<file path="config.mk">
export PLATFORM = ihp-sg13g2
export DESIGN_NAME = onn_run_controller_flat
export DESIGN_NICKNAME = d
export VERILOG_FILES = /design/src/rtl/onn_pkg.sv /design/src/rtl/onn_run_controller_if.sv /design/src/rtl/onn_phase_timer.sv /design/src/rtl/onn_run_controller.sv /design/src/flat_wrapper.sv
export SDC_FILE = /design/constraint.sdc
export NUM_CORES = 1
export LEC_CHECK = 0
export BUFFER_PORTS_ARGS = -buffer_cell sg13g2_buf_2
export CAP_MARGIN = 10
export CORE_MARGIN = 18
export CORE_UTILIZATION = 48
export DETAILED_ROUTE_END_ITERATION = 10
export HOLD_SLACK_MARGIN = 0.08
export PLACE_DENSITY = 0.86
export SLEW_MARGIN = 20
export SYNTH_ARGS = -nofsm -noshare
export SYNTH_HDL_FRONTEND = slang
export SYNTH_SLANG_ARGS = --single-unit
export TNS_END_PERCENT = 50
</file>
<file path="constraint.sdc">
create_clock -name sclk -period 1.9 [get_ports sclk]
set_input_delay 0.095 -clock sclk [delete_from_list [all_inputs] [get_ports sclk]]
set_output_delay 0.095 -clock sclk [all_outputs]
set_load 0.05 [all_outputs]
</file>
<file path="src/rtl/onn_pkg.sv">
// ---------------------------------------------------------------------------
// onn_pkg
// Shared constants and types for the ONN run controller slice.
//   N_OSC       : oscillator count (pattern width)
//   LOAD_CYC    : cycles osc_load is held high
//   SETTLE_CYC  : cycles after load during which status flags are ignored
//   MAX_RUN     : RUN-state cycle limit before timeout
//   MAX_RETRY   : reloads allowed after an inconsistent indication
//   state_e     : controller state encoding (3 bits, 6 states)
// ---------------------------------------------------------------------------
package onn_pkg;

  localparam int N_OSC      = 15;
  localparam int LOAD_CYC   = 4;
  localparam int SETTLE_CYC = 128;
  localparam int MAX_RUN    = 100000;
  localparam int MAX_RETRY  = 3;

  localparam int RUNCNT_W   = 17;
  localparam int RETRY_W    = 2;

  typedef enum logic [2:0] {
    ST_IDLE    = 3'd0,
    ST_LOAD    = 3'd1,
    ST_SETTLE  = 3'd2,
    ST_RUN     = 3'd3,
    ST_CAPTURE = 3'd4,
    ST_DONE    = 3'd5
  } state_e;

endpackage

</file>
<file path="src/rtl/onn_run_controller_if.sv">
// ---------------------------------------------------------------------------
// onn_run_controller_if
// Bundles the host-side command/result signals and the oscillator-array /
// status-monitor signals of the run controller.
//   master : controller view (drives osc_*, busy, done, result fields)
//   slave  : host + array view (drives start, abort, pattern, status, state)
// ---------------------------------------------------------------------------
interface onn_run_controller_if;
  import onn_pkg::*;

  // host side
  logic                start;
  logic                abort;
  logic [N_OSC-1:0]    pattern_in;
  logic                busy;
  logic                done;
  logic [N_OSC-1:0]    result;
  logic                result_valid;
  logic                converged;
  logic                timeout;
  logic [RETRY_W-1:0]  retry_cnt;
  logic [RUNCNT_W-1:0] run_cycles;

  // oscillator array / status monitor side
  logic                full_tick;
  logic                steady_cheak;
  logic                inconsistant_cheak;
  logic [N_OSC-1:0]    osc_state;
  logic                osc_load;
  logic [N_OSC-1:0]    osc_pattern;
  logic                osc_run;

  modport master (
    input  start, abort, pattern_in, full_tick, steady_cheak,
           inconsistant_cheak, osc_state,
    output osc_load, osc_pattern, osc_run, busy, done, result,
           result_valid, converged, timeout, retry_cnt, run_cycles
  );

  modport slave (
    output start, abort, pattern_in, full_tick, steady_cheak,
           inconsistant_cheak, osc_state,
    input  osc_load, osc_pattern, osc_run, busy, done, result,
           result_valid, converged, timeout, retry_cnt, run_cycles
  );

endinterface

</file>
<file path="src/rtl/onn_phase_timer.sv">
// ---------------------------------------------------------------------------
// onn_phase_timer
// Single down-counter timing the LOAD and SETTLE phases.
//   clk, rst_n  : clock, async active-low reset
//   load_i      : (re)start the timer with load_val_i cycles
//   load_val_i  : phase length in cycles (>= 1)
//   expire_o    : high during the last cycle of the loaded phase
// ---------------------------------------------------------------------------
module onn_phase_timer #(
  parameter int W = 8
) (
  input  logic         clk,
  input  logic         rst_n,
  input  logic         load_i,
  input  logic [W-1:0] load_val_i,
  output logic         expire_o
);

  logic [W-1:0] count_q;
  logic         active_q;

  // Counting from load_val-1 down to 0 makes expire fall on the final cycle.
  always_ff @(posedge clk or negedge rst_n) begin
    if (!rst_n) begin
      count_q  <= '0;
      active_q <= 1'b0;
    end else if (load_i) begin
      count_q  <= load_val_i - W'(1);
      active_q <= 1'b1;
    end else if (active_q) begin
      if (count_q == '0) active_q <= 1'b0;
      else               count_q  <= count_q - W'(1);
    end
  end

  assign expire_o = active_q && (count_q == '0);

endmodule

</file>
<file path="src/rtl/onn_run_controller.sv">
// ---------------------------------------------------------------------------
// onn_run_controller
// Sequences one ONN inference run: load pattern, settle, run until the
// status monitor reports steady / inconsistent (with reloads) or a cycle
// limit is hit, then capture the oscillator state as the recalled pattern.
//   sclk, rst_n : system clock, async active-low reset
//   bus         : onn_run_controller_if.master (host + array signals)
// ---------------------------------------------------------------------------
module onn_run_controller
  import onn_pkg::*;
#(
  parameter int LOAD_CYC_P   = LOAD_CYC,
  parameter int SETTLE_CYC_P = SETTLE_CYC,
  parameter int MAX_RUN_P    = MAX_RUN,
  parameter int MAX_RETRY_P  = MAX_RETRY
) (
  input  logic                 sclk,
  input  logic                 rst_n,
  onn_run_controller_if.master bus
);

  localparam int TW = $clog2((SETTLE_CYC_P > LOAD_CYC_P ? SETTLE_CYC_P : LOAD_CYC_P) + 1);

  state_e               state_q, state_d;
  logic [N_OSC-1:0]     pattern_q, result_q;
  logic [RETRY_W-1:0]   retry_q;
  logic [RUNCNT_W-1:0]  run_cycles_q, run_cnt_inc;
  logic                 result_valid_q, converged_q, timeout_q;
  logic                 tmr_load, tmr_expire;
  logic [TW-1:0]        tmr_val;
  logic                 steady_hit, incons_hit, run_limit, start_acc;
  logic                 osc_load_c, osc_run_c, busy_c, done_c;

  // Status flags are only meaningful while full_tick is low.
  assign steady_hit  = !bus.full_tick && bus.steady_cheak;
  assign incons_hit  = !bus.full_tick && bus.inconsistant_cheak && !bus.steady_cheak;
  assign run_cnt_inc = (&run_cycles_q) ? run_cycles_q : run_cycles_q + RUNCNT_W'(1);
  assign run_limit   = (run_cnt_inc == RUNCNT_W'(MAX_RUN_P - 1));
  assign start_acc   = (state_q == ST_IDLE) && bus.start && !bus.abort;

  // Timer restarts on every entry into LOAD or SETTLE (including retries).
  assign tmr_load = (state_d != state_q) && (state_d == ST_LOAD || state_d == ST_SETTLE);
  assign tmr_val  = (state_d == ST_LOAD) ? TW'(LOAD_CYC_P) : TW'(SETTLE_CYC_P);

  onn_phase_timer #(.W(TW)) u_timer (
    .clk        (sclk),
    .rst_n      (rst_n),
    .load_i     (tmr_load),
    .load_val_i (tmr_val),
    .expire_o   (tmr_expire)
  );

  // State register
  always_ff @(posedge sclk or negedge rst_n) begin
    if (!rst_n) state_q <= ST_IDLE;
    else        state_q <= state_d;
  end

  // Next-state logic; abort overrides everything, including start in IDLE
  always_comb begin
    state_d = state_q;
    if (bus.abort) begin
      state_d = ST_IDLE;
    end else begin
      case (state_q)
        ST_IDLE:    if (bus.start) state_d = ST_LOAD;
        ST_LOAD:    if (tmr_expire) state_d = ST_SETTLE;
        ST_SETTLE:  if (tmr_expire) state_d = ST_RUN;
        ST_RUN: begin
          if (steady_hit)      state_d = ST_CAPTURE;
          else if (incons_hit) state_d = (retry_q < RETRY_W'(MAX_RETRY_P)) ? ST_LOAD : ST_CAPTURE;
          else if (run_limit)  state_d = ST_CAPTURE;
        end
        ST_CAPTURE: state_d = ST_DONE;
        ST_DONE:    state_d = ST_IDLE;
        default:    state_d = ST_IDLE;
      endcase
    end
  end

  // Moore outputs
  always_comb begin
    osc_load_c = 1'b0;
    osc_run_c  = 1'b0;
    busy_c     = (state_q != ST_IDLE);
    done_c     = 1'b0;
    case (state_q)
      ST_LOAD:   osc_load_c = 1'b1;
      ST_SETTLE: osc_run_c  = 1'b1;
      ST_RUN:    osc_run_c  = 1'b1;
      ST_DONE:   done_c     = 1'b1;
      default:   ;
    endcase
  end

  // Run bookkeeping and result capture
  always_ff @(posedge sclk or negedge rst_n) begin
    if (!rst_n) begin
      pattern_q      <= '0;
      result_q       <= '0;
      retry_q        <= '0;
      run_cycles_q   <= '0;
      result_valid_q <= 1'b0;
      converged_q    <= 1'b0;
      timeout_q      <= 1'b0;
    end else begin
      if (start_acc) begin
        pattern_q      <= bus.pattern_in;
        retry_q        <= '0;
        result_valid_q <= 1'b0;
        converged_q    <= 1'b0;
        timeout_q      <= 1'b0;
      end
      if (bus.abort && state_q != ST_IDLE) result_valid_q <= 1'b0;
      if (state_d == ST_LOAD && state_q != ST_LOAD) run_cycles_q <= '0;
      if (state_q == ST_RUN && (state_d == ST_RUN || state_d == ST_CAPTURE))
        run_cycles_q <= run_cnt_inc;
      if (state_q == ST_RUN && state_d == ST_LOAD) retry_q <= retry_q + RETRY_W'(1);
      if (state_q == ST_RUN && state_d == ST_CAPTURE) begin
        converged_q <= steady_hit;
        timeout_q   <= !steady_hit && !incons_hit;
      end
      if (state_q == ST_CAPTURE && state_d == ST_DONE) result_q <= bus.osc_state;
      if (state_d == ST_DONE) result_valid_q <= 1'b1;
    end
  end

  assign bus.osc_load     = osc_load_c;
  assign bus.osc_run      = osc_run_c;
  assign bus.osc_pattern  = pattern_q;
  assign bus.busy         = busy_c;
  assign bus.done         = done_c;
  assign bus.result       = result_q;
  assign bus.result_valid = result_valid_q;
  assign bus.converged    = converged_q;
  assign bus.timeout      = timeout_q;
  assign bus.retry_cnt    = retry_q;
  assign bus.run_cycles   = run_cycles_q;

endmodule

</file>
<file path="src/flat_wrapper.sv">
// flat-port wrapper written by rule: the top's interface ports become plain ports
module onn_run_controller_flat import onn_pkg::*;
#(
  parameter int LOAD_CYC_P   = LOAD_CYC,
  parameter int SETTLE_CYC_P = SETTLE_CYC,
  parameter int MAX_RUN_P    = MAX_RUN,
  parameter int MAX_RETRY_P  = MAX_RETRY
)
  (sclk, rst_n, bus_start, bus_abort, bus_pattern_in, bus_full_tick, bus_steady_cheak, bus_inconsistant_cheak, bus_osc_state, bus_osc_load, bus_osc_pattern, bus_osc_run, bus_busy, bus_done, bus_result, bus_result_valid, bus_converged, bus_timeout, bus_retry_cnt, bus_run_cycles);
  onn_run_controller_if bus_i ();
  input  logic sclk;
  input  logic rst_n;
  input wire logic [$bits(bus_i.start)-1:0] bus_start;
  input wire logic [$bits(bus_i.abort)-1:0] bus_abort;
  input wire logic [$bits(bus_i.pattern_in)-1:0] bus_pattern_in;
  input wire logic [$bits(bus_i.full_tick)-1:0] bus_full_tick;
  input wire logic [$bits(bus_i.steady_cheak)-1:0] bus_steady_cheak;
  input wire logic [$bits(bus_i.inconsistant_cheak)-1:0] bus_inconsistant_cheak;
  input wire logic [$bits(bus_i.osc_state)-1:0] bus_osc_state;
  output wire logic [$bits(bus_i.osc_load)-1:0] bus_osc_load;
  output wire logic [$bits(bus_i.osc_pattern)-1:0] bus_osc_pattern;
  output wire logic [$bits(bus_i.osc_run)-1:0] bus_osc_run;
  output wire logic [$bits(bus_i.busy)-1:0] bus_busy;
  output wire logic [$bits(bus_i.done)-1:0] bus_done;
  output wire logic [$bits(bus_i.result)-1:0] bus_result;
  output wire logic [$bits(bus_i.result_valid)-1:0] bus_result_valid;
  output wire logic [$bits(bus_i.converged)-1:0] bus_converged;
  output wire logic [$bits(bus_i.timeout)-1:0] bus_timeout;
  output wire logic [$bits(bus_i.retry_cnt)-1:0] bus_retry_cnt;
  output wire logic [$bits(bus_i.run_cycles)-1:0] bus_run_cycles;
  assign bus_i.start = bus_start;
  assign bus_i.abort = bus_abort;
  assign bus_i.pattern_in = bus_pattern_in;
  assign bus_i.full_tick = bus_full_tick;
  assign bus_i.steady_cheak = bus_steady_cheak;
  assign bus_i.inconsistant_cheak = bus_inconsistant_cheak;
  assign bus_i.osc_state = bus_osc_state;
  assign bus_osc_load = bus_i.osc_load;
  assign bus_osc_pattern = bus_i.osc_pattern;
  assign bus_osc_run = bus_i.osc_run;
  assign bus_busy = bus_i.busy;
  assign bus_done = bus_i.done;
  assign bus_result = bus_i.result;
  assign bus_result_valid = bus_i.result_valid;
  assign bus_converged = bus_i.converged;
  assign bus_timeout = bus_i.timeout;
  assign bus_retry_cnt = bus_i.retry_cnt;
  assign bus_run_cycles = bus_i.run_cycles;
  onn_run_controller #(.LOAD_CYC_P(LOAD_CYC_P), .SETTLE_CYC_P(SETTLE_CYC_P), .MAX_RUN_P(MAX_RUN_P), .MAX_RETRY_P(MAX_RETRY_P)) u_core (.sclk(sclk), .rst_n(rst_n), .bus(bus_i));
endmodule
</file>
==> summary.md, run 1 <==
| Metric | Value |
|---|---|
| Status | `complete, but fails checks` |
| Failing checks | `max-fanout violations, negative setup slack` |
| Length in cells of the worst reg-to-reg path | `13` |
| Placed Area | `0.007114 mm^2` |
| Clock sinks | `64` |
| Period utilization | `106.7%` |
| Metal4 Routed Length | `1147 um` |
| P_leak | `274.8 nW` |
| Global route total overflow | `0` |
| Non-Filler Instances | `558` |
| Layout filler cell count | `461` |
| Worst setup path class | `flop to flop` |
| Crit path setup slack, layout | `-0.1264 ns` |
| Core area | `0.01163 mm^2` |
| Core Rows | `28` |
| Clk root buf | `buf_4` |
| Worst path top cell family by delay | `compound AO/OA/AOI/OAI gates` |
| CP startpoint kind | `flop` |
| Worst-Margin Slew | `0.3943 ns` |
| Per-cell routed wire length | `30.47 um` |
| Top cell type by total area after synthesis | `dfrbpq_1` |
| Antenna-violating nets left | `0` |
| Synth-to-Final Area Change | `45.39%` |
| Yosys reg bits | `64` |
| Die height | `146.3 um` |
| Post-Syn Instances | `between 300 and 400` |
| GRT Total Usage | `10.74%` |
| Clock Latency Late Sink | `0.34 ns` |
| DR iter-0 viols | `206` |
| Critical Path Source | `u_core.bus.run_cycles[2]` |
| Synth cell types | `29` |
| CTS H-tree lvls | `4` |
| Fin crit period | `between 2 and 2.5 ns` |
| Max Cap Viol | `0` |
| First-pass DRT Iterations | `5` |
| Vias in the first global route | `3,465` |
| Final Hold Viols | `0` |
| Reg2reg start | `u_core.bus.run_cycles[2]` |
| Design area | `0.008491 mm^2` |
| WP buf/inv | `3` |
| R2R Setup Slk | `-0.13 ns` |
| Main synth FF type | `dfrbpq_1` |
| Critical-path cell list | `nand4_1 -> buf_2 -> nor3_2 -> a22oi_1 -> nor4_2 -> o21ai_1 -> or2_1 -> a21o_1 -> a221oi_1 -> buf_2 -> buf_2 -> a21oi_1 -> o21ai_1` |
| Levels on crit path | `13` |
| Vias | `3,572` |
| Hold Path Origin | `bus_steady_cheak` |
| Reg2reg end | `u_core.u_timer.count_q[2]` |
| Placed insts | `473` |
| Share of cells above drive strength 1 | `28.67%` |
| Final nets | `582` |
| Largest net degree at the start of global routing | `17` |
| Unrepaired setup endpoints after global routing | `yes` |
| Clk buf depth | `2` |
| Max Clock Freq | `0.4935 GHz` |
| Clock Skews | `0.007706 ns` |
| CP max-delay cell | `nor4_2` |
| CP arrival | `2.23 ns` |
| Max-fanout violation count | `1` |
| Ranking of synthesized cells by area | `dfrbpq_1, mux2_1, a21oi_1` |
| Final slew viol count | `0` |
| WL Metal2 | `about 8600 um` |
| PortBufs | `92` |
| Crit. End Element | `flop` |
| Hold WC Path Type | `input port to flop` |
| Tap cells | `0` |
| DIE AREA | `about 0.021 mm^2` |
| RD Place Congestion | `0.5396` |
| WL Metal3 | `7226 um` |
| Syn_nets | `363` |
| Fin Setup TNS | `-0.9196 ns` |
| DRC | `0` |
| Reg clk slew, reported paths | `0.03 ns` |
| Initial Utilization | `50.20%` |
| CTS tree | `done` |
| Sequential-to-total area share from yosys stat | `53.68%` |
| First-pass GRT wire length | `25,320 um` |
| WP data required | `approximately 2.1 ns` |
| Finish-stage setup viols | `15` |
| Initial antenna violation count | `0` |
| Max stage delay on crit path | `0.22 ns` |
| Top-level port count | `93` |
| Total Wirelength | `between 15,000 and 20,000 um` |
| Top-count cell post-synth | `dfrbpq_1` |
| CP dominant cell by count | `buf_2` |
| Die extent in x | `146.3 um` |
| Max FO, Critical Path | `3` |
| Total power | `roughly 4 mW` |
| Worst VDD drop | `8835 uV` |
| Normalized max-slew margin | `between 80% and 90%` |
| HPWL Detailed | `10,560 um` |
| PD cells | `475.1 mW/mm^2` |
| Fin util | `72.99%` |
| Top post-synthesis cells by count | `dfrbpq_1, mux2_1, a21oi_1` |
| Num CTS Buffers | `17` |
| Number of diodes | `0` |
| Worst setup path endpoint | `u_core.u_timer.count_q[2]` |
| Synth warn | `1` |
| Synth top area share | `between 50 and 60%` |
| Synth Area per Inst | `approximately 18 um^2` |
| Via-to-Cell Ratio | `between 6 and 7` |
| Mapped Area | `around 0.0058 mm^2` |
## power breakdown
group	total, mW	switching (mW)	internal [mW]
clock	1.15	0.429	0.723
combinational	0.756	0.447	0.309
sequential	2.13	0.0845	2.04
total	4.03	0.961	3.07
## per-stage QoR
step           setup WS, ns  hold WS, ns
2_1_floorplan       -0.1329       0.1920
3_3_place_gp        0.06266       0.2742
3_5_place_dp       -0.03713       0.2811
4_1_cts            -0.04587       0.1034
5_1_grt             -0.2099       0.1467
6_report            -0.1264       0.1455
## logic make-up after synthesis
logic type / count (synthesis) / synth area share [%]
buf+inv: 33 / 3.479
mux: 32 / 9.972
flops: 64 / 53.68
compound gates: 57 / 9.937
xor+xnor: 2 / 0.4971
simple gates: 138 / 22.43
## cell usage in the layout (no fill, tap or decap), types with 7 or more instances in the layout
cell,Yosys,layout
dlygate4sd3_1,0,35
buf_1,11,82
dfrbpq_1,64,60
nor3_1,17,8
a221oi_1,7,7
and2_1,15,12
buf_8,0,19
o21ai_1,15,15
nand2_1,19,18
inv_1,21,20
nor2_1,20,16
nand3_1,17,17
a21oi_1,25,22
nor3_2,0,9
buf_2,1,107
mux2_1,31,31
nor2b_1,9,8
## registers in the layout (all words and copies together), names as in the netlist
| name | flops |
|---|---|
| u_core.bus.run_cycles | 17 |
| u_core.bus.osc_pattern | 15 |
| u_core.bus.result | 15 |
| u_core.u_timer.count_q | 8 |
| u_core.state_q | 3 |
| u_core.bus.retry_cnt | 2 |
| u_core.bus.converged | 1 |
| u_core.bus.result_valid | 1 |
| u_core.bus.timeout | 1 |
| u_core.u_timer.active_q | 1 |
## routing by layer
| metal | track usage, % | vias to the layer above | share of wire, % |
|---|---|---|---|
| Metal5 | 0 | - | 0.16 |
| Metal4 | 0.6920 | 5 | 6.7 |
| Metal3 | 15.49 | 194 | 42 |
| Metal2 | 28.48 | 1710 | 51 |
| Metal1 | - | 1663 | - |
## tightest hold or removal path, delay by kind of cell
family | cells | cell delay, ns
AO/OA/AOI/OAI | 2 | 0.13
buffers and inverters | 2 | 0.17
AND/OR/NAND/NOR | 1 | 0.04
## cell type report
| class | count | area, um^2 | share of cell area [%] |
|---|---|---|---|
| multi-input cells | 229 | 2633 | 31.00 |
| repair buffers | 212 | 2099 | 24.72 |
| inverters | 21 | 116.1 | 1.368 |
| flip-flops and latches | 64 | 3143 | 37.01 |
| clock buffers | 32 | 500.8 | 5.897 |
## worst min path at each step
stage | to | slack [ns] | depth (start not counted)
after floorplan | u_core.bus.converged | 0.19 | 0
after global placement | u_core.bus.converged | 0.27 | 3
after detailed placement | u_core.bus.converged | 0.28 | 3
after CTS | u_core.bus.timeout | 0.10 | 5
after global routing | u_core.bus.timeout | 0.15 | 5
final | u_core.bus.timeout | 0.15 | 5
## what timing repair did
item	4_1_cts	5_1_grt
hold buffers	35	0
pin swaps	8	16
hold endpoints to repair	41	0
endpoints found under the setup margin	18	42
gates cloned	0	0
setup buffers	8	10
gates resized for setup	10	25
No activity file was read; power rests on OpenSTA's default activity.
==> run 2: changes to the inputs <==
CORE_UTILIZATION = 53   (was 48)
PLACE_DENSITY = 0.9   (was 0.86)
clock period = 2.1 ns   (was 1.9 ns; I/O delays follow)
==> run 2 against run 1 <==
Net effect: the run ends with max-fanout violations unresolved; sequential power down 9%; largest power group unchanged; final area down 4.1%; combinational power down 19%; register-to-register slack better by 0.18 ns; die area down 7.2%; core utilization up 3.3 points; largest cell class unchanged; sequential share of layout area up 1.6 points; clock power down 10%; cell count down 5.4%; fmax down 1.0%; critical path depth down 1.
==> summary.md, run 2 (synthesis results as in run 1) <==
| Metric | Value |
|---|---|
| GRT Total Usage | `10.27% (-0.46 points)` |
| Non-Filler Instances | `528 (-5.4%)` |
| Fin Setup TNS | `0 ns (+0.9196 ns)` |
| Clock Latency Late Sink | `0.33 ns (about the same)` |
| Die height | `141.0 um (-3.6%)` |
| Clock Skews | `0.005848 ns (-0.001858 ns)` |
| Sequential Area | `0.003144 mm^2 (about the same)` |
| Global route total overflow | `0 (unchanged)` |
| Multi-input gate area | `0.002538 mm^2 (-3.6%)` |
| Placed Area | `0.006880 mm^2 (-3.3%)` |
| Worst VDD drop | `5562 uV (-37%)` |
| CP max-delay cell | `or4_1` |
| DR iter-0 viols | `379 (+84%)` |
| CTS tree | `done` |
| Reg clk slew, reported paths | `0.03 ns (about the same)` |
| Clock sinks | `64 (unchanged)` |
| CTS H-tree lvls | `4 (unchanged)` |
| Layout filler cell count | `399 (-13%)` |
| First-pass DRT Iterations | `5 (unchanged)` |
| WHS | `0.1679 ns (+0.02237 ns)` |
| CP arrival | `2.24 ns (about the same)` |
| Most frequent cells in the layout | `buf_2, buf_1, dfrbpq_1, dlygate4sd3_1, mux2_1` |
| Via-to-Cell Ratio | `6.464 (+0.98%)` |
| WL Metal3 | `6377 um (-12%)` |
| Worst-Margin Slew | `0.3374 ns (-0.05695 ns)` |
| Reg2reg start | `u_core.bus.run_cycles[3]` |
| Core area | `0.01068 mm^2 (-8.2%)` |
| Design area | `0.008145 mm^2 (-4.1%)` |
| Max Cap Viol | `0 (unchanged)` |
| CP dominant cell by count | `a221oi_1` |
| Final slew viol count | `0 (unchanged)` |
| Period utilization | `97.47% (-9.2 points)` |
| Sw frac | `22.89% (-0.92 points)` |
| WP buf/inv | `2 (-1)` |
| Per-cell routed wire length | `29.01 um (-4.8%)` |
| Finish-stage setup viols | `0 (-15)` |
| Seq pwr share | `54.1% (+1.4 points)` |
| Total power | `3.573 mW (-11%)` |
| DRC | `0 (unchanged)` |
| Max Clock Freq | `0.4886 GHz (-1.0%)` |
| Worst setup path class | `flop to flop` |
| Clk buf depth | `2 (unchanged)` |
| HPWL Detailed | `10,000 um (-5.3%)` |
| Total Wirelength | `15,320 um (-9.9%)` |
| Core Rows | `27 (-3.6%)` |
| Clock power frac | `28.7% (about the same)` |
| Tap cells | `0 (unchanged)` |
| Status | `complete, but fails checks` |
| Vias in the first global route | `3,244 (-6.4%)` |
| Max FO, Critical Path | `7 (+4)` |
| CP startpoint kind | `flop` |
| Commonest non-fill, non-tap cell in the layout | `buf_2` |
| RD Place Congestion | `0.5015 (-7.1%)` |
| Max-fanout violation count | `1 (unchanged)` |
| P_leak | `233.6 nW (-15%)` |
| Vias | `3,413 (-4.5%)` |
| Metal4 Routed Length | `974 um (-15%)` |
| Critical-path cell list | `nand4_1 -> buf_2 -> nor3_2 -> a22oi_1 -> nor3_1 -> a221oi_1 -> nand2b_1 -> a22oi_1 -> a221oi_1 -> buf_2 -> or4_1 -> a221oi_1` |
| Int Power | `2.755 mW (-10%)` |
| First-pass GRT wire length | `22,620 um (-11%)` |
| Hold WC Path Type | `input port to flop` |
| WP data required | `2.29 ns (+0.18 ns)` |
| Final Hold Viols | `0 (unchanged)` |
| Fin crit period | `2.047 ns (+0.02041 ns)` |
| Initial Utilization | `54.69% (+4.5 points)` |
| PortBufs | `92 (unchanged)` |
| Normalized max-slew margin | `86.55% (+2.3 points)` |
| Share of cells above drive strength 1 | `25.38% (-3.3 points)` |
| Hold Path Origin | `bus_inconsistant_cheak` |
| Sw Pwr | `817.9 uW (-15%)` |
| DIE AREA | `0.01987 mm^2 (-7.2%)` |
| Num CTS Buffers | `17 (unchanged)` |
| Max FFs per register | `17 (unchanged)` |
| Critical Path Source | `u_core.bus.run_cycles[3]` |
| WL Metal2 | `7948 um (-7.6%)` |
| Synth-to-Final Area Change | `39.45%` |
| Placed insts | `441 (-6.8%)` |
| Antenna-violating nets left | `0 (unchanged)` |
| Initial antenna violation count | `0 (unchanged)` |
| PD cells | `438.6 mW/mm^2 (-7.7%)` |
| Clk root buf | `buf_4` |
| Final nets | `552 (-5.2%)` |
| Failing checks | `max-fanout violations` |
| Combinational share of power | `17.2% (-1.5 points)` |
| Max stage delay on crit path | `0.23 ns (about the same)` |
| Die extent in x | `141.0 um (-3.6%)` |
| Worst path top cell family by delay | `simple AND/OR/NAND/NOR gates` |
| Largest net degree at the start of global routing | `17 (unchanged)` |
| Unrepaired setup endpoints after global routing | `yes` |
| Number of diodes | `0 (unchanged)` |
| Crit. End Element | `flop` |
| Top-level port count | `93 (unchanged)` |
run 2: changes by cell type in the layout (fill, tap and decap cells not counted), sizes merged:
cell  previous run  this run
buf            209       179
run 2: final timing paths:
check,slack (ns),endpoint,cells past startpoint
min in group asynchronous,0.38,u_core.state_q[2],2
min reg2reg,0.30,u_core.u_timer.count_q[7],2
min,0.17,u_core.bus.timeout,5
max,0.05,u_core.u_timer.count_q[3],12
max in group asynchronous,1.19,u_core.bus.osc_pattern[3],4
max reg2reg,0.05,u_core.u_timer.count_q[3],12
run 2: per-layer routing:
layer	up-vias	GRT usage [%]	share of wire [%]
Metal1	1613	-	-
Metal2	1623	27.27	52
Metal3	173	14.98	42
Metal4	4	0.3771	6.4
Metal5	-	0	0.085
run 2: what timing repair did:
action | CTS | global route
cloned | 0 | 0
endpoints found under the hold margin | 40 | 0
hold buffers | 35 | 0
endpoints found under the setup margin | 3 | 36
pin swaps | 0 | 21
setup buffers | 0 | 20
resized for setup | 2 | 8
run 2: stage by stage:
stage                     util (%)  setup slack (ns)
after global routing         76.27          -0.05995
after global placement       64.42            0.1299
final                        76.27           0.05319
after CTS                    74.63          0.008071
after floorplan                  -           0.02728
after detailed placement     64.42          -0.04540
run 2: cell type report:
| class | count | area share, % |
|---|---|---|
| sequential | 64 | 38.61 |
| multi-input combinational | 229 | 31.17 |
| inverter | 21 | 1.403 |
| clock buffer | 32 | 6.148 |
| timing repair buffer | 182 | 22.68 |
run 2: power by group through the flow:
stage | Combinational [mW] | Clock, mW | Sequential, mW
2_1_floorplan | 0.236 | 0 | 2.05
3_3_place_gp | 0.523 | 0 | 1.93
3_5_place_dp | 0.542 | 0 | 1.94
4_1_cts | 0.583 | 1.02 | 1.93
5_1_grt | 0.657 | 1.09 | 1.94
6_report | 0.614 | 1.03 | 1.93
run 2: tightest hold or removal path, delay by kind of cell:
kind	cells	cell delay, ns
AO/OA/AOI/OAI	2	0.13
buffers and inverters	2	0.18
AND/OR/NAND/NOR	1	0.05
==> run 3: changes to the inputs <==
CORE_UTILIZATION = 48   (was 53)
PLACE_DENSITY = 0.86   (was 0.9)
clock period = 1.8 ns   (was 2.1 ns; I/O delays follow)
==> run 3 against run 2 <==
Net effect: die area rose by 7.7%; sequential power rose by 16%; clock power rose by 19%; critical path depth rose by 2; core utilization fell by 0.55 points; fmax fell by 5.6%; largest power group unchanged; sequential share of layout area fell by 2.9 points; clock skew rose by 0.0012 ns; global-route usage rose by 0.78 points; worst setup slack got worse by 0.42 ns; flip-flop and latch count did not move; the run ends with max-fanout violations, negative setup slack unresolved.
==> summary.md, run 3 (synthesis results as in run 1) <==
| Metric | Value |
|---|---|
| Vias | `3,920 (+15%)` |
| Antenna-violating nets left | `0 (unchanged)` |
| P_leak | `266.6 nW (+14%)` |
| Placed insts | `492 (+12%)` |
| CP arrival | `2.38 ns (+0.14 ns)` |
| Final Hold Viols | `0 (unchanged)` |
| Initial antenna violation count | `0 (unchanged)` |
| Final slew viol count | `0 (unchanged)` |
| Via-to-Cell Ratio | `6.735 (+4.2%)` |
| CTS H-tree lvls | `4 (unchanged)` |
| Metal4 Routed Length | `2248 um (+130%)` |
| Critical-path cell list | `nand4_1 -> buf_2 -> buf_8 -> nor2_2 -> mux2_2 -> nor4_2 -> o21ai_1 -> buf_2 -> o21ai_1 -> a22oi_1 -> a221oi_1 -> or2_1 -> inv_2 -> mux2_1` |
| DIE AREA | `0.02141 mm^2 (+7.7%)` |
| Max FO, Critical Path | `3 (-4)` |
| Max Clock Freq | `0.4612 GHz (-5.6%)` |
| WHS | `0.2278 ns (+0.05988 ns)` |
| Clk root buf | `buf_4` |
| First-pass GRT wire length | `26,410 um (+17%)` |
| Most frequent cells in the layout | `buf_2, buf_1, dfrbpq_1, dlygate4sd3_1, mux2_1` |
| Period utilization | `120.5% (+23 points)` |
| Core Rows | `28 (+3.7%)` |
| First-pass DRT Iterations | `5 (unchanged)` |
| Reg2reg start | `u_core.bus.run_cycles[4]` |
| Tap cells | `0 (unchanged)` |
| Die extent in x | `146.3 um (+3.8%)` |
| Synth-to-Final Area Change | `50.82%` |
| Worst-Margin Slew | `0.3335 ns (-0.003857 ns)` |
| Crit path setup slack, layout | `-0.3682 ns (-0.4214 ns)` |
| Initial Utilization | `50.20% (-4.5 points)` |
| WL Metal3 | `7793 um (+22%)` |
| Clock Skews | `0.007079 ns (+0.001231 ns)` |
| Fin crit period | `2.168 ns (+0.1214 ns)` |
| Total Wirelength | `19,630 um (+28%)` |
| Worst path top cell family by delay | `compound AO/OA/AOI/OAI gates` |
| WL Metal2 | `9537 um (+20%)` |
| Hold WC Path Type | `input port to flop` |
| Die height | `146.3 um (+3.8%)` |
| Multi-input gate area | `0.002693 mm^2 (+6.1%)` |
| Critical Path Source | `u_core.bus.run_cycles[4]` |
| Max-fanout violation count | `1 (unchanged)` |
| Non-Filler Instances | `582 (+10%)` |
| CP max-delay cell | `mux2_2` |
| Max stage delay on crit path | `0.22 ns (about the same)` |
| Normalized max-slew margin | `86.70% (+0.15 points)` |
| Unrepaired setup endpoints after global routing | `yes` |
| Sequential Area | `0.003144 mm^2 (unchanged)` |
| CTS tree | `done` |
| Fin Setup TNS | `-11.04 ns (-11.04 ns)` |
| Status | `complete, but fails checks` |
| Final nets | `606 (+9.8%)` |
| Max FFs per register | `17 (unchanged)` |
| Worst setup path class | `flop to flop` |
| HPWL Detailed | `11,030 um (+10%)` |
| DRC | `0 (unchanged)` |
| WP buf/inv | `4 (+2)` |
| Clock Latency Late Sink | `0.33 ns (about the same)` |
| CP startpoint kind | `flop` |
| Clk buf depth | `2 (unchanged)` |
| Failing checks | `max-fanout violations, negative setup slack` |
| Commonest non-fill, non-tap cell in the layout | `buf_2` |
| Top-level port count | `93 (unchanged)` |
| Share of cells above drive strength 1 | `30.58% (+5.2 points)` |
| Max Cap Viol | `0 (unchanged)` |
| PD cells | `492.8 mW/mm^2 (+12%)` |
| Vias in the first global route | `3,590 (+11%)` |
| Worst VDD drop | `7804 uV (+40%)` |
| Total power | `4.341 mW (+22%)` |
| Number of diodes | `0 (unchanged)` |
| Core area | `0.01163 mm^2 (+8.9%)` |
| GRT Total Usage | `11.05% (+0.78 points)` |
| Num CTS Buffers | `17 (unchanged)` |
| PortBufs | `92 (unchanged)` |
| Crit. End Element | `flop` |
| RD Place Congestion | `0.5395 (+7.6%)` |
| Finish-stage setup viols | `46 (+46)` |
| Clock sinks | `64 (unchanged)` |
| Per-cell routed wire length | `33.73 um (+16%)` |
| Hold Path Origin | `bus_inconsistant_cheak` |
| WP data required | `2.01 ns (-0.28 ns)` |
| Largest net degree at the start of global routing | `17 (unchanged)` |
| Global route total overflow | `0 (unchanged)` |
| Reg clk slew, reported paths | `0.03 ns (about the same)` |
| DR iter-0 viols | `404 (+6.6%)` |
| Layout filler cell count | `408 (+2.3%)` |
## run 3: cell count changes in the layout (fill, tap and decap cells not counted), sizes merged
cell,before,now
buf,179,233
## run 3: report_power, final
group	internal, mW	switching [mW]
Sequential	2.16	0.0787
Clock	0.762	0.469
Combinational	0.348	0.526
Total	3.27	1.07
## run 3: final cells by class
| cell class | instances | share of cell area [%] |
|---|---|---|
| clock buffer | 32 | 5.685 |
| inverter | 21 | 1.339 |
| multi-input combinational | 229 | 30.57 |
| sequential | 64 | 35.70 |
| timing repair buffer | 236 | 26.71 |
## run 3: worst paths after layout
check,to,slack (ns),cells past startpoint
max in group asynchronous,u_core.bus.result[5],0.88,4
hold reg to reg,u_core.bus.result[5],0.32,1
setup / recovery,u_core.u_timer.count_q[0],-0.37,14
setup reg to reg,u_core.u_timer.count_q[0],-0.37,14
hold / removal,u_core.bus.timeout,0.23,5
min in group asynchronous,u_core.bus.converged,0.34,2
## run 3: tightest hold or removal path, delay by kind of cell
| family | cells | cell delay [ns] |
|---|---|---|
| buffers and inverters | 2 | 0.20 |
| AOI/OAI and AO/OA | 2 | 0.16 |
| and+or+nand+nor | 1 | 0.07 |
## run 3: per-stage QoR
step	area (um^2)	setup slack, ns	utilization, %
2_1_floorplan	5866	-0.2329	-
3_3_place_gp	7256	-0.09069	62.37
3_5_place_dp	7256	-0.2033	62.37
4_1_cts	8535	-0.1259	73.36
5_1_grt	8809	-0.4784	75.72
6_report	8809	-0.3682	75.72
## run 3: what timing repair did
| item | 4_1_cts | 5_1_grt |
|---|---|---|
| hold buffers | 35 | 0 |
| endpoints found under the hold margin | 37 | 0 |
| pin swaps | 25 | 24 |
| cloned | 0 | 0 |
| setup endpoints to repair | 41 | 46 |
| resized for setup | 25 | 29 |
| setup buffers | 11 | 15 |
## run 3: layer usage
metal   global-route usage [%]  vias up  part of all wire (%)
Metal1                       -     1714                     -
Metal4                  0.7569        8                    11
Metal2                   29.52     1873                    49
Metal5                       0        -                  0.26
Metal3                   15.77      325                    40
